File: src/rtl/usb_da_pkg.sv
// Shared constants and types for the USB DAC sample-cache packet path.
// Used by both the write-side and read-side sequencers.
package usb_da_pkg;

    localparam logic [31:0] HDR_MASK = 32'hFF0000FF;

    localparam logic [15:0] TYPE_CODE_1 = 16'h0000;
    localparam logic [15:0] TYPE_CODE_2 = 16'h000A;
    localparam logic [15:0] TYPE_CODE_3 = 16'h00AA;
    localparam logic [15:0] TYPE_CODE_4 = 16'h0AAA;
    localparam logic [15:0] TYPE_CODE_5 = 16'hAAAA;

    typedef enum logic [3:0] {
        PKT_NONE = 4'd0,
        PKT_T1   = 4'd1,
        PKT_T2   = 4'd2,
        PKT_T3   = 4'd3,
        PKT_T4   = 4'd4,
        PKT_T5   = 4'd5
    } pkt_type_t;

    localparam logic [3:0] DATA_PHASE = 4'd6;

    localparam logic [1:0] ERR_NONE    = 2'd0;
    localparam logic [1:0] ERR_BAD_HDR = 2'd1;
    localparam logic [1:0] ERR_OVERRUN = 2'd2;

endpackage

File: src/rtl/usb_hdr_decode.sv
// Combinational packet-header match and type decode.
// hdr_type is PKT_NONE when the word is not a header or carries an unknown code.
module usb_hdr_decode
    import usb_da_pkg::*;
(
    input  logic [31:0] data,
    output logic        is_hdr,
    output logic        hdr_ok,
    output logic [3:0]  hdr_type
);

    pkt_type_t t;

    always_comb begin
        is_hdr = ((data & HDR_MASK) == HDR_MASK);
        t      = PKT_NONE;
        if (is_hdr) begin
            case (data[23:8])
                TYPE_CODE_1: t = PKT_T1;
                TYPE_CODE_2: t = PKT_T2;
                TYPE_CODE_3: t = PKT_T3;
                TYPE_CODE_4: t = PKT_T4;
                TYPE_CODE_5: t = PKT_T5;
                default:     t = PKT_NONE;
            endcase
        end
        hdr_ok   = is_hdr && (t != PKT_NONE);
        hdr_type = t;
    end

endmodule

File: src/rtl/usb_pkt_wr_ctrl.sv
// Write-side packet sequencer: strips/decodes the header, writes payload into the
// sample cache at a wrapping address and hands finished packets off via req/ack.
module usb_pkt_wr_ctrl #(
    parameter int unsigned ADDR_W     = 8,
    parameter int unsigned PAY_LEN    = 128,
    parameter logic [3:0]  DATA_PHASE = usb_da_pkg::DATA_PHASE
) (
    input  logic              wrclock,
    input  logic              rst_n,
    input  logic [3:0]        usb_rd_state,
    input  logic [31:0]       data,
    input  logic              pkt_ack,
    output logic              wren,
    output logic [ADDR_W-1:0] wraddress,
    output logic [31:0]       wr_data,
    output logic              pkt_req,
    output logic [3:0]        pkt_type,
    output logic [ADDR_W-1:0] pkt_base,
    output logic              pkt_err,
    output logic [1:0]        err_code
);
    import usb_da_pkg::*;

    typedef enum logic [2:0] {
        S_IDLE,
        S_PAYLOAD,
        S_HANDOFF,
        S_WAIT_ACK,
        S_ACK_LOW
    } state_t;

    state_t            state;
    logic [ADDR_W-1:0] cnt;
    logic              accept;
    logic              is_hdr;
    logic              hdr_ok;
    logic [3:0]        hdr_type;

    assign accept = (usb_rd_state == DATA_PHASE);

    usb_hdr_decode u_hdr_decode (
        .data     (data),
        .is_hdr   (is_hdr),
        .hdr_ok   (hdr_ok),
        .hdr_type (hdr_type)
    );

    always_ff @(posedge wrclock or negedge rst_n) begin
        if (!rst_n) begin
            state     <= S_IDLE;
            cnt       <= '0;
            wren      <= 1'b0;
            wraddress <= '0;
            wr_data   <= '0;
            pkt_req   <= 1'b0;
            pkt_type  <= '0;
            pkt_base  <= '0;
            pkt_err   <= 1'b0;
            err_code  <= ERR_NONE;
        end else begin
            wren    <= 1'b0;
            pkt_err <= 1'b0;
            // Address advances the cycle after a write is presented, so wraddress
            // always shows the write address alongside wren and the next free slot otherwise.
            if (wren) wraddress <= wraddress + ADDR_W'(1);

            case (state)
                S_IDLE: begin
                    if (accept && is_hdr) begin
                        if (hdr_ok) begin
                            pkt_type <= hdr_type;
                            pkt_base <= wraddress;
                            cnt      <= '0;
                            state    <= S_PAYLOAD;
                        end else begin
                            pkt_err  <= 1'b1;
                            err_code <= ERR_BAD_HDR;
                        end
                    end
                end
                S_PAYLOAD: begin
                    if (accept) begin
                        wren    <= 1'b1;
                        wr_data <= data;
                        if (cnt == ADDR_W'(PAY_LEN - 1)) state <= S_HANDOFF;
                        else                             cnt   <= cnt + ADDR_W'(1);
                    end
                end
                S_HANDOFF: begin
                    pkt_req <= 1'b1;
                    state   <= S_WAIT_ACK;
                end
                S_WAIT_ACK: begin
                    if (pkt_ack) begin
                        pkt_req <= 1'b0;
                        state   <= S_ACK_LOW;
                    end
                end
                S_ACK_LOW: begin
                    if (!pkt_ack) state <= S_IDLE;
                end
                default: state <= S_IDLE;
            endcase

            // Any header arriving while a packet is still held is dropped as an overrun.
            if (accept && is_hdr &&
                (state == S_HANDOFF || state == S_WAIT_ACK || state == S_ACK_LOW)) begin
                pkt_err  <= 1'b1;
                err_code <= ERR_OVERRUN;
            end
        end
    end

endmodule
File: config.mk
export PLATFORM = asap7
export DESIGN_NAME = usb_pkt_wr_ctrl
export DESIGN_NICKNAME = d
export VERILOG_FILES = /design/src/rtl/usb_da_pkg.sv /design/src/rtl/usb_hdr_decode.sv /design/src/rtl/usb_pkt_wr_ctrl.sv
export SDC_FILE = /design/constraint.sdc
export NUM_CORES = 1
export LEC_CHECK = 0
export BUFFER_PORTS_ARGS = -buffer_cell BUFx2_ASAP7_75t_R
export CORE_MARGIN = 1
export CORE_UTILIZATION = 50
export CORNER = TC
export DETAILED_ROUTE_END_ITERATION = 16
export PLACE_DENSITY = 0.76
export SLEW_MARGIN = 20
export SYNTH_ARGS = -nofsm -noshare
export SYNTH_HDL_FRONTEND = slang
export SYNTH_SLANG_ARGS = --single-unit
File: constraint.sdc
# times in ps, capacitances in fF
create_clock -name wrclock -period 915 [get_ports wrclock]
set_clock_uncertainty 5 [all_clocks]
set_input_delay 91.5 -clock wrclock [delete_from_list [all_inputs] [get_ports wrclock]]
set_output_delay 91.5 -clock wrclock [all_outputs]
set_load 3 [all_outputs]
==> results of run 1 <==
-- per-stage QoR --
step | hold slack, ps | setup WS (ps)
global placement | 49.86 | 442.0
detailed placement | 50.99 | 491.4
floorplan | 48.41 | 582.8
finish | 43.24 | 545.9
CTS | 40.61 | 556.0
global route | 36.91 | 543.8
-- state kept, by name, summed over array words and instances (netlist names) --
signal / flops
wr_data: 32
wraddress: 8
pkt_req: 1
cnt: 8
pkt_type: 3
wren: 1
err_code: 2
pkt_base: 8
state: 3
pkt_err: 1
-- critical path, delay by kind of cell --
family          cells  cell delay [ps]
compound gates      1               56
simple gates        2              237
buf+inv             2               22
-- final cells by class --
cell class,instances,area (µm²)
Multi-Input combinational cell,204,20.19
Tap cell,72,2.100
Inverter,72,3.149
Fill cell,530,34.74
Sequential cell,67,25.40
Clock buffer,10,0.8311
Tie cell,68,2.974
Clock inverter,6,0.4811
Timing Repair Buffer,97,7.232
-- where the power goes --
group / total [mW] / switching (mW) / leakage [nW] / internal [mW]
Sequential: 0.0899 / 0.00647 / 11.5 / 0.0834
Clock: 0.0495 / 0.0330 / 1.39 / 0.0165
Combinational: 0.0554 / 0.0320 / 32.5 / 0.0234
Total: 0.195 / 0.0714 / 45.4 / 0.123
-- layer usage --
metal / part of all wire / vias up / GRT usage
M1: - / 1436 / -
M2: 0.35 / 2012 / 0.1766
M3: 0.50 / 242 / 0.1739
M4: 0.076 / 81 / 0.01846
M5: 0.071 / 0 / 0.04489
M6: 0 / 0 / 0
M7: 0 / - / 0
-- kinds of logic after synthesis --
| logic type | after synthesis | synth area share |
|---|---|---|
| simple gates | 115 | 0.2096 |
| buf+inv | 91 | 0.09555 |
| compound gates | 81 | 0.1645 |
| flops | 67 | 0.5029 |
| xor+xnor | 8 | 0.02569 |
| other cells | 2 | 0.001732 |
-- cell usage in the layout (no fill, tap or decap), types with 6 or more instances in the layout --
| master | netlist | routed |
|---|---|---|
| AND2x2 | 6 | 6 |
| AND3x1 | 38 | 38 |
| AND4x1 | 12 | 12 |
| AO21x1 | 45 | 45 |
| BUFx2 | 15 | 103 |
| DFFASRHQNx1 | 67 | 67 |
| INVx1 | 72 | 72 |
| NAND2x1 | 23 | 23 |
| NOR2x1 | 9 | 9 |
| OA21x2 | 13 | 13 |
| OR3x1 | 10 | 10 |
| OR4x1 | 8 | 8 |
| TIEHIx1 | 1 | 67 |
-- how the worst max path moves through the flow --
| stage | end | slack, ps |
|---|---|---|
| 6_report | wr_data[5] | 546 |
| 2_1_floorplan | pkt_base[6] | 583 |
| 3_3_place_gp | wr_data[5] | 442 |
| 3_5_place_dp | wr_data[5] | 491 |
| 5_1_grt | wr_data[5] | 544 |
| 4_1_cts | wr_data[5] | 556 |
==> flow_summary.ini, run 1 <==
[run_status]
status = complete, no violations

[detailed_routing]
drt-m2-wl_um = 353
remaining_drc_errors = 0
num_vias = 3771
finalWirelength_um = 1006
post_drt_wl_per_cell_um = 1.688
m3_length_um = 505
route.m4.wl_um = 76
drtIter0Drc = 98
vias_per_cell = 6.327
ant_nets = 0
first_pass_iters = 3

[grt]
grt_pass1_wl_um = 1614
grt_util_all_layers = 0.08435
grt_pass1_vias = 3540
overflow = 0
grt_max_degree = 68

[yosys]
yosys.area.top_type = DFFASRHQNx1
ys_ff_latch = 67
syn-cell-area_um2 = 50.51
syn_inst = 364
synth_ff_type = DFFASRHQNx1
synth_area_per_cell_um2 = 0.1388
ys_seq_area_frac = 0.5029
synth_common_cells = 72 x INVx1, 67 x DFFASRHQNx1, 45 x AO21x1, 38 x AND3x1, 23 x NAND2x1
synth_most_common_cell = INVx1
async_reset_ff_frac = 1.000
synthTopCellsByArea = DFFASRHQNx1 50%, AO21x1 7.8%, AND3x1 6.6%, INVx1 6.2%, NAND2x1 4.0%
synth_warnings = 1
synth.distinct_cells = 34
synth_top_area_frac = 0.5029

[clocking]
ctsRootBufferMaster = BUFx2
clkSinkCount = 67
clock_path_buffers = 2
htreeDepth = 3
postCtsHoldBufs = 0
cts_setup_buffers = 0
cts_resized = 0
cts_made_buffers = 9
cts.clk_slew.worst_paths_ps = 34
clkLatencyLatePin_ps = 63
cts_tree = built

[worst_setup_path]
start_kind = primary input
timing.rr.end = wr_data[5]
critPathMaxFanout = 50
cpMaxStageDelayCell = NAND2x1
cpPeakStageDelay_ps = 129
arrival_ps = 419
crit_type = in -> reg
r2r_slack_ps = 556
cp_cell_sequence = BUFx2 -> INVx1 -> AND4x2 -> NAND2x1 -> OA21x2
crit_path_end_kind = flop
rr_worst_depth = 4
crit_required_ps = 965
r2r_start = state[1]
crit_start = usb_rd_state[0]

[placement]
dpl_cell_area_um2 = 61.05
place_congestion = 0.5476
portBuffers = 94
dp.cells = 580
dp.final_hpwl_um = 774.2

[sta]
worst_pin_slew_ps = 240.3
tns_ps = 0
period_needed_ps = 369.1
hold_violations = 0
relSlewSlack = 0.2492
fmax_mhz = 2709
finalSetupViolCount = 0
grt_setup_unrepaired = false
drv_slew = 0
period_share = 0.4034

[hold_path]
hold_end = wr_data[5]
worstHoldStart = data[5]
hold_depth = 2
hp-class = in -> reg

[job]
maxCapViolations = 0

[power_and_ir_drop]
ir_drop_mv = 1.085
power_mw = 0.1947
power_density_mw_per_mm2 = 3122
power.leakage_nw = 45.40

[floorplan]
dieArea_um2 = 145.2
die_h_um = 12.05
die_w_um = 12.05
ioPinCount = 96
core_area_um2 = 97.10
start_util = 0.5201
core.rowCount = 36

[final_layout]
diodes = 0
area_growth_pct = 23.47
utilization = 0.6422
fin_cells = 596
layout-drive-gt1-share = 0.2863
nets = 558
design_area_um2 = 62.36
No activity file was read; power rests on OpenSTA's default activity.
==> run 2: changes to the inputs <==
--- a/config.mk
+++ b/config.mk
@@ -5,12 +5,13 @@
 export SDC_FILE = /design/constraint.sdc
 export NUM_CORES = 1
 export LEC_CHECK = 0
+export ABC_AREA = 1
 export BUFFER_PORTS_ARGS = -buffer_cell BUFx2_ASAP7_75t_R
 export CORE_MARGIN = 1
 export CORE_UTILIZATION = 50
 export CORNER = TC
 export DETAILED_ROUTE_END_ITERATION = 16
-export PLACE_DENSITY = 0.76
+export PLACE_DENSITY = 0.75
 export SLEW_MARGIN = 20
 export SYNTH_ARGS = -nofsm -noshare
 export SYNTH_HDL_FRONTEND = slang
==> constraint.sdc (replaced) <==
# times in ps, capacitances in fF
create_clock -name wrclock -period 352 [get_ports wrclock]
set_clock_uncertainty 5 [all_clocks]
set_input_delay 35.2 -clock wrclock [delete_from_list [all_inputs] [get_ports wrclock]]
set_output_delay 35.2 -clock wrclock [all_outputs]
set_load 3 [all_outputs]
==> flow_summary.ini, run 2 <==
[final_layout]
diodes = 0
area_growth_pct = 29.85
nets = 665
largest_reg_flops = 32
most-common-layout-cells = 159 x BUFx2, 78 x INVx1, 68 x NOR2x1
fill_cells = 579
layout-drive-gt1-share = 0.3487
largest_register = wr_data
final_common_cell = BUFx2

[clocking]
cts_setup_buffers = 0
htreeDepth = 3
clkLatencyLatePin_ps = 63
clock_path_buffers = 2
cts.clk_slew.worst_paths_ps = 32
cts_tree = built
cts_made_buffers = 9
clkSinkCount = 67
ctsRootBufferMaster = BUFx2
cts_resized = 0

[sta]
drv_slew = 0
tns_ps = 0
hold_violations = 0
finalSetupViolCount = 0
period_share = 0.9105
relSlewSlack = 0.5058
grt_setup_unrepaired = false
worst_pin_slew_ps = 158.1
period_needed_ps = 320.5
fmax_mhz = 3120

[detailed_routing]
finalWirelength_um = 1032
vias_per_cell = 5.675
remaining_drc_errors = 0
post_drt_wl_per_cell_um = 1.460
ant_nets = 0
drtIter0Drc = 107
num_vias = 4012
first_pass_iters = 4

[floorplan]
ioPinCount = 96
core.rowCount = 38
die_w_um = 12.60
die_h_um = 12.60
core_area_um2 = 108.0
start_util = 0.5200
dieArea_um2 = 158.7

[grt]
grt_pass1_wl_um = 1732
grt_util_all_layers = 0.08140
grt_max_degree = 66
overflow = 0
grt_pass1_vias = 3896

[power_and_ir_drop]
pwr-share-clk = 0.152
netSwitchingFraction = 0.4327
net-switching-power_mw = 0.4038
power.leakage_nw = 49.16
seqPwrFrac = 0.362
power_mw = 0.9330
power_density_mw_per_mm2 = 12790
p_int_mw = 0.5292
p_comb_frac = 0.486
ir_drop_mv = 8.052

[worst_setup_path]
start_kind = flop
crit_required_ps = 406
r2r_start = state[0]
arrival_ps = 374
crit_start = state[0]
crit_type = reg -> reg
critPathMaxFanout = 65
crit_path_end_kind = flop

[run_status]
status = complete, no violations

[yosys]
ys_ff_latch = 67
syn-cell-area_um2 = 56.18
synth_most_common_cell = INVx1
synth_warnings = 1
synth.distinct_cells = 29
synth_top_area_frac = 0.4521
ys_seq_area_frac = 0.4521
synth_area_per_cell_um2 = 0.1374
synth_common_cells = 78 x INVx1, 68 x NOR2x1, 67 x DFFASRHQNx1, 46 x AO21x1, 31 x NAND2x1
synthTopCellsByArea = DFFASRHQNx1 45%, NOR2x1 11%, AO21x1 7.2%, INVx1 6.1%, NAND2x2 4.9%
syn_inst = 409
yosys.area.top_type = DFFASRHQNx1
synth_ff_type = DFFASRHQNx1
async_reset_ff_frac = 1.000

[job]
maxCapViolations = 0

[placement]
place_congestion = 0.5406
dp.final_hpwl_um = 759.4
portBuffers = 94

[hold_path]
hp-class = in -> async
-- run 2: cell types whose count changed in the layout (fill, tap and decap cells not counted), moves of 6 or more --
cell     previous run  this run
NAND2x1            23        31
NAND2x2             0        19
OA21x2             13         2
BUFx2             103       159
NAND3x1             1        11
OAI21x1             5        18
OR4x1               8         0
XOR2x2              2         8
NOR2x1              9        68
INVx1              72        78
AND3x1             38         7
OR3x1              10         4
AND4x1             12         1
-- run 2: final cells by class --
class                           count  area, µm²  share of cell area
Sequential cell                    67      25.40              0.3482
Inverter                           87      4.155             0.05697
Multi-Input combinational cell    241      25.38              0.3480
Tie cell                           68      2.974             0.04078
Tap cell                           76      2.216             0.03038
Clock inverter                      3     0.2333            0.003198
Timing Repair Buffer              152      11.30              0.1549
Clock buffer                       13      1.283             0.01759
-- run 2: worst paths after layout --
check	endpoint	slack [ps]	depth (start not counted)
min in group wrclock	wr_data[31]	5	3
setup / recovery	wr_data[15]	32	7
max in group asynchronous	wr_data[9]	242	3
hold / removal	cnt[1]	0.9	2
hold reg to reg	err_code[0]	54	1
setup reg to reg	wr_data[15]	32	7
-- run 2: power groups by stage --
stage,sequential (mW),clock (mW),combinational [mW]
6_report,0.338,0.142,0.453
5_1_grt,0.344,0.150,0.476
4_1_cts,0.338,0.144,0.455
3_5_place_dp,0.344,0,0.444
3_3_place_gp,0.343,0,0.439
2_1_floorplan,0.338,0,0.344
-- run 2: cells by family (layout without fill, tap and decap cells) --
group	count (synthesis)	count (layout)	synth area share
AND/OR/NAND/NOR	157	157	0.2956
buffers and inverters	99	255	0.09447
AO/OA/AOI/OAI	76	76	0.1334
flip-flops	67	67	0.4521
XOR/XNOR	8	8	0.02284
other	2	68	0.001557
-- run 2: worst max-delay path: stages (launching register included) --
cell	delay, ps
DFFASRHQNx1	87
INVx2	24
AND3x2	53
INVx2	21
NOR2x1	17
BUFx10	38
NOR2x1	22
AO21x1	25
-- run 2: what timing repair did --
action / 4_1_cts / 5_1_grt
hold buffers: 51 / 4
hold endpoints to repair: 66 / 4
endpoints found under the setup margin: 0 / 0
-- run 2: layer usage --
layer | track usage | wire (µm)
M7 | 0 | 0
M6 | 0 | 0
M5 | 0.03537 | 58
M4 | 0.02663 | 74
M3 | 0.1664 | 514
M2 | 0.1714 | 384
-- run 2: stage by stage --
| stage | std cells | hold slack (ps) | util | setup slack (ps) | area [µm²] |
|---|---|---|---|---|---|
| after CTS | 703 | 0.04261 | 0.6725 | 41.01 | 72.65 |
| after floorplan | 475 | 9.037 | - | 69.63 | 59.06 |
| after global placement | 636 | 52.94 | 0.6240 | 50.74 | 67.42 |
| after global routing | 707 | 0.1065 | 0.6752 | 8.505 | 72.94 |
| after detailed placement | 636 | 54.78 | 0.6240 | 47.74 | 67.42 |
| final | 707 | 0.9043 | 0.6752 | 31.50 | 72.94 |
==> run 3: changes to the inputs <==
==> constraint.sdc (replaced) <==
# times in ps, capacitances in fF
create_clock -name wrclock -period 390 [get_ports wrclock]
set_clock_uncertainty 5 [all_clocks]
set_input_delay 39 -clock wrclock [delete_from_list [all_inputs] [get_ports wrclock]]
set_output_delay 39 -clock wrclock [all_outputs]
set_load 3 [all_outputs]
==> flow_summary.ini, run 3 (synthesis gave the netlist of run 2 again) <==
[sta]
period_share = 0.8125
tns_ps = 0
drv_slew = 0
relSlewSlack = 0.5107
finalSetupViolCount = 0
fmax_mhz = 3156
grt_setup_unrepaired = false
worst_pin_slew_ps = 156.6
hold_violations = 0
period_needed_ps = 316.9

[grt]
grt_pass1_wl_um = 1695
overflow = 0
m4_usage = 0.03230
grt_util_all_layers = 0.08035
grtUsagem2 = 0.1777
use_m3 = 0.1551
grt_pass1_vias = 3756
grt_max_degree = 41
busiest_layer = M2

[worst_setup_path]
r2r_slack_ps = 73
cp_num_buf_inv = 3
crit_type = reg -> reg
critPathMaxFanout = 25
critPathTopFamily = simple AND/OR/NAND/NOR gates
crit_path_end_kind = flop
start_kind = flop
crit_start = state[0]
cpPeakStageDelay_ps = 85
r2r_start = state[0]
crit_required_ps = 442
cpMaxStageDelayCell = DFFASRHQNx1
cp_cell_sequence = INVx2 -> AND3x2 -> INVx2 -> NOR2x1 -> BUFx3 -> NOR2x1 -> AO21x1
arrival_ps = 369

[final_layout]
largest_register = wr_data
largest_reg_flops = 32
most-common-layout-cells = 154 x BUFx2, 78 x INVx1, 68 x NOR2x1
nets = 659
final_common_cell = BUFx2
diodes = 0
layout-drive-gt1-share = 0.3413
area_growth_pct = 28.70

[detailed_routing]
post_drt_wl_per_cell_um = 1.481
remaining_drc_errors = 0
num_vias = 3970
vias_per_cell = 5.671
first_pass_iters = 3
finalWirelength_um = 1037
ant_nets = 0
drtIter0Drc = 120

[clocking]
htreeDepth = 3
cts_setup_buffers = 0
cts_tree = built
cts.clk_slew.worst_paths_ps = 31
clkLatencyLatePin_ps = 63
ctsRootBufferMaster = BUFx2
cts_made_buffers = 9
cts_resized = 0
postCtsHoldBufs = 34
clock_path_buffers = 2
clkSinkCount = 67

[power_and_ir_drop]
power.leakage_nw = 48.42
power_mw = 0.8349
power_density_mw_per_mm2 = 11550
ir_drop_mv = 6.701

[floorplan]
core.rowCount = 38
core_area_um2 = 108.0
start_util = 0.5200
ioPinCount = 96
die_h_um = 12.60
die_w_um = 12.60
dieArea_um2 = 158.7

[job]
maxCapViolations = 0

[run_status]
status = complete, no violations

[placement]
place_congestion = 0.5592
dp.final_hpwl_um = 771.6
portBuffers = 94

[hold_path]
hp-class = in -> async
==> run 3: path summary, 6_finish.rpt <==
check	to	cells past startpoint
worst min register to register	err_code[0]	1
max in group asynchronous	cnt[4]	3
worst max register to register	wr_data[15]	7
min in group wrclock	wr_data[7]	3
worst min-delay path	cnt[1]	2
worst max-delay path	wr_data[15]	7
==> run 3: worst reg2reg max path: stages, from the launching register on <==
cell	delay (ps)
DFFASRHQNx1	85
INVx2	24
AND3x2	53
INVx2	21
NOR2x1	20
BUFx3	47
NOR2x1	31
AO21x1	26
==> run 3: report_power, final <==
group	total [mW]	internal [mW]	switching (mW)
logic	0.405	0.163	0.241
registers	0.306	0.254	0.0511
clock network	0.125	0.0568	0.0679
total	0.835	0.475	0.360
==> run 3: cell type report <==
class | instances | area (µm²)
timing repair buffer | 146 | 10.75
multi-input combinational | 241 | 25.38
inverter | 87 | 4.155
clock inverter | 1 | 0.07290
fill | 578 | 35.74
sequential | 67 | 25.40
clock buffer | 14 | 1.356
tie | 68 | 2.974
tap | 76 | 2.216
==> run 3: stage by stage <==
step	util	instance area, µm²	hold slack (ps)	std cells	setup WS [ps]
global route	0.6692	72.30	0.08692	700	65.09
detailed placement	0.6229	67.30	54.50	636	73.86
floorplan	-	59.06	12.84	475	107.6
CTS	0.6591	71.21	1.139	685	74.08
finish	0.6692	72.30	5.802	700	73.11
global placement	0.6229	67.30	52.79	636	81.94
==> run 3: metal layers <==
layer	vias up	wire length, µm
M4	71	92
M5	0	54
M1	1585	-
M2	2094	376
M3	220	513
M6	0	0
M7	-	0
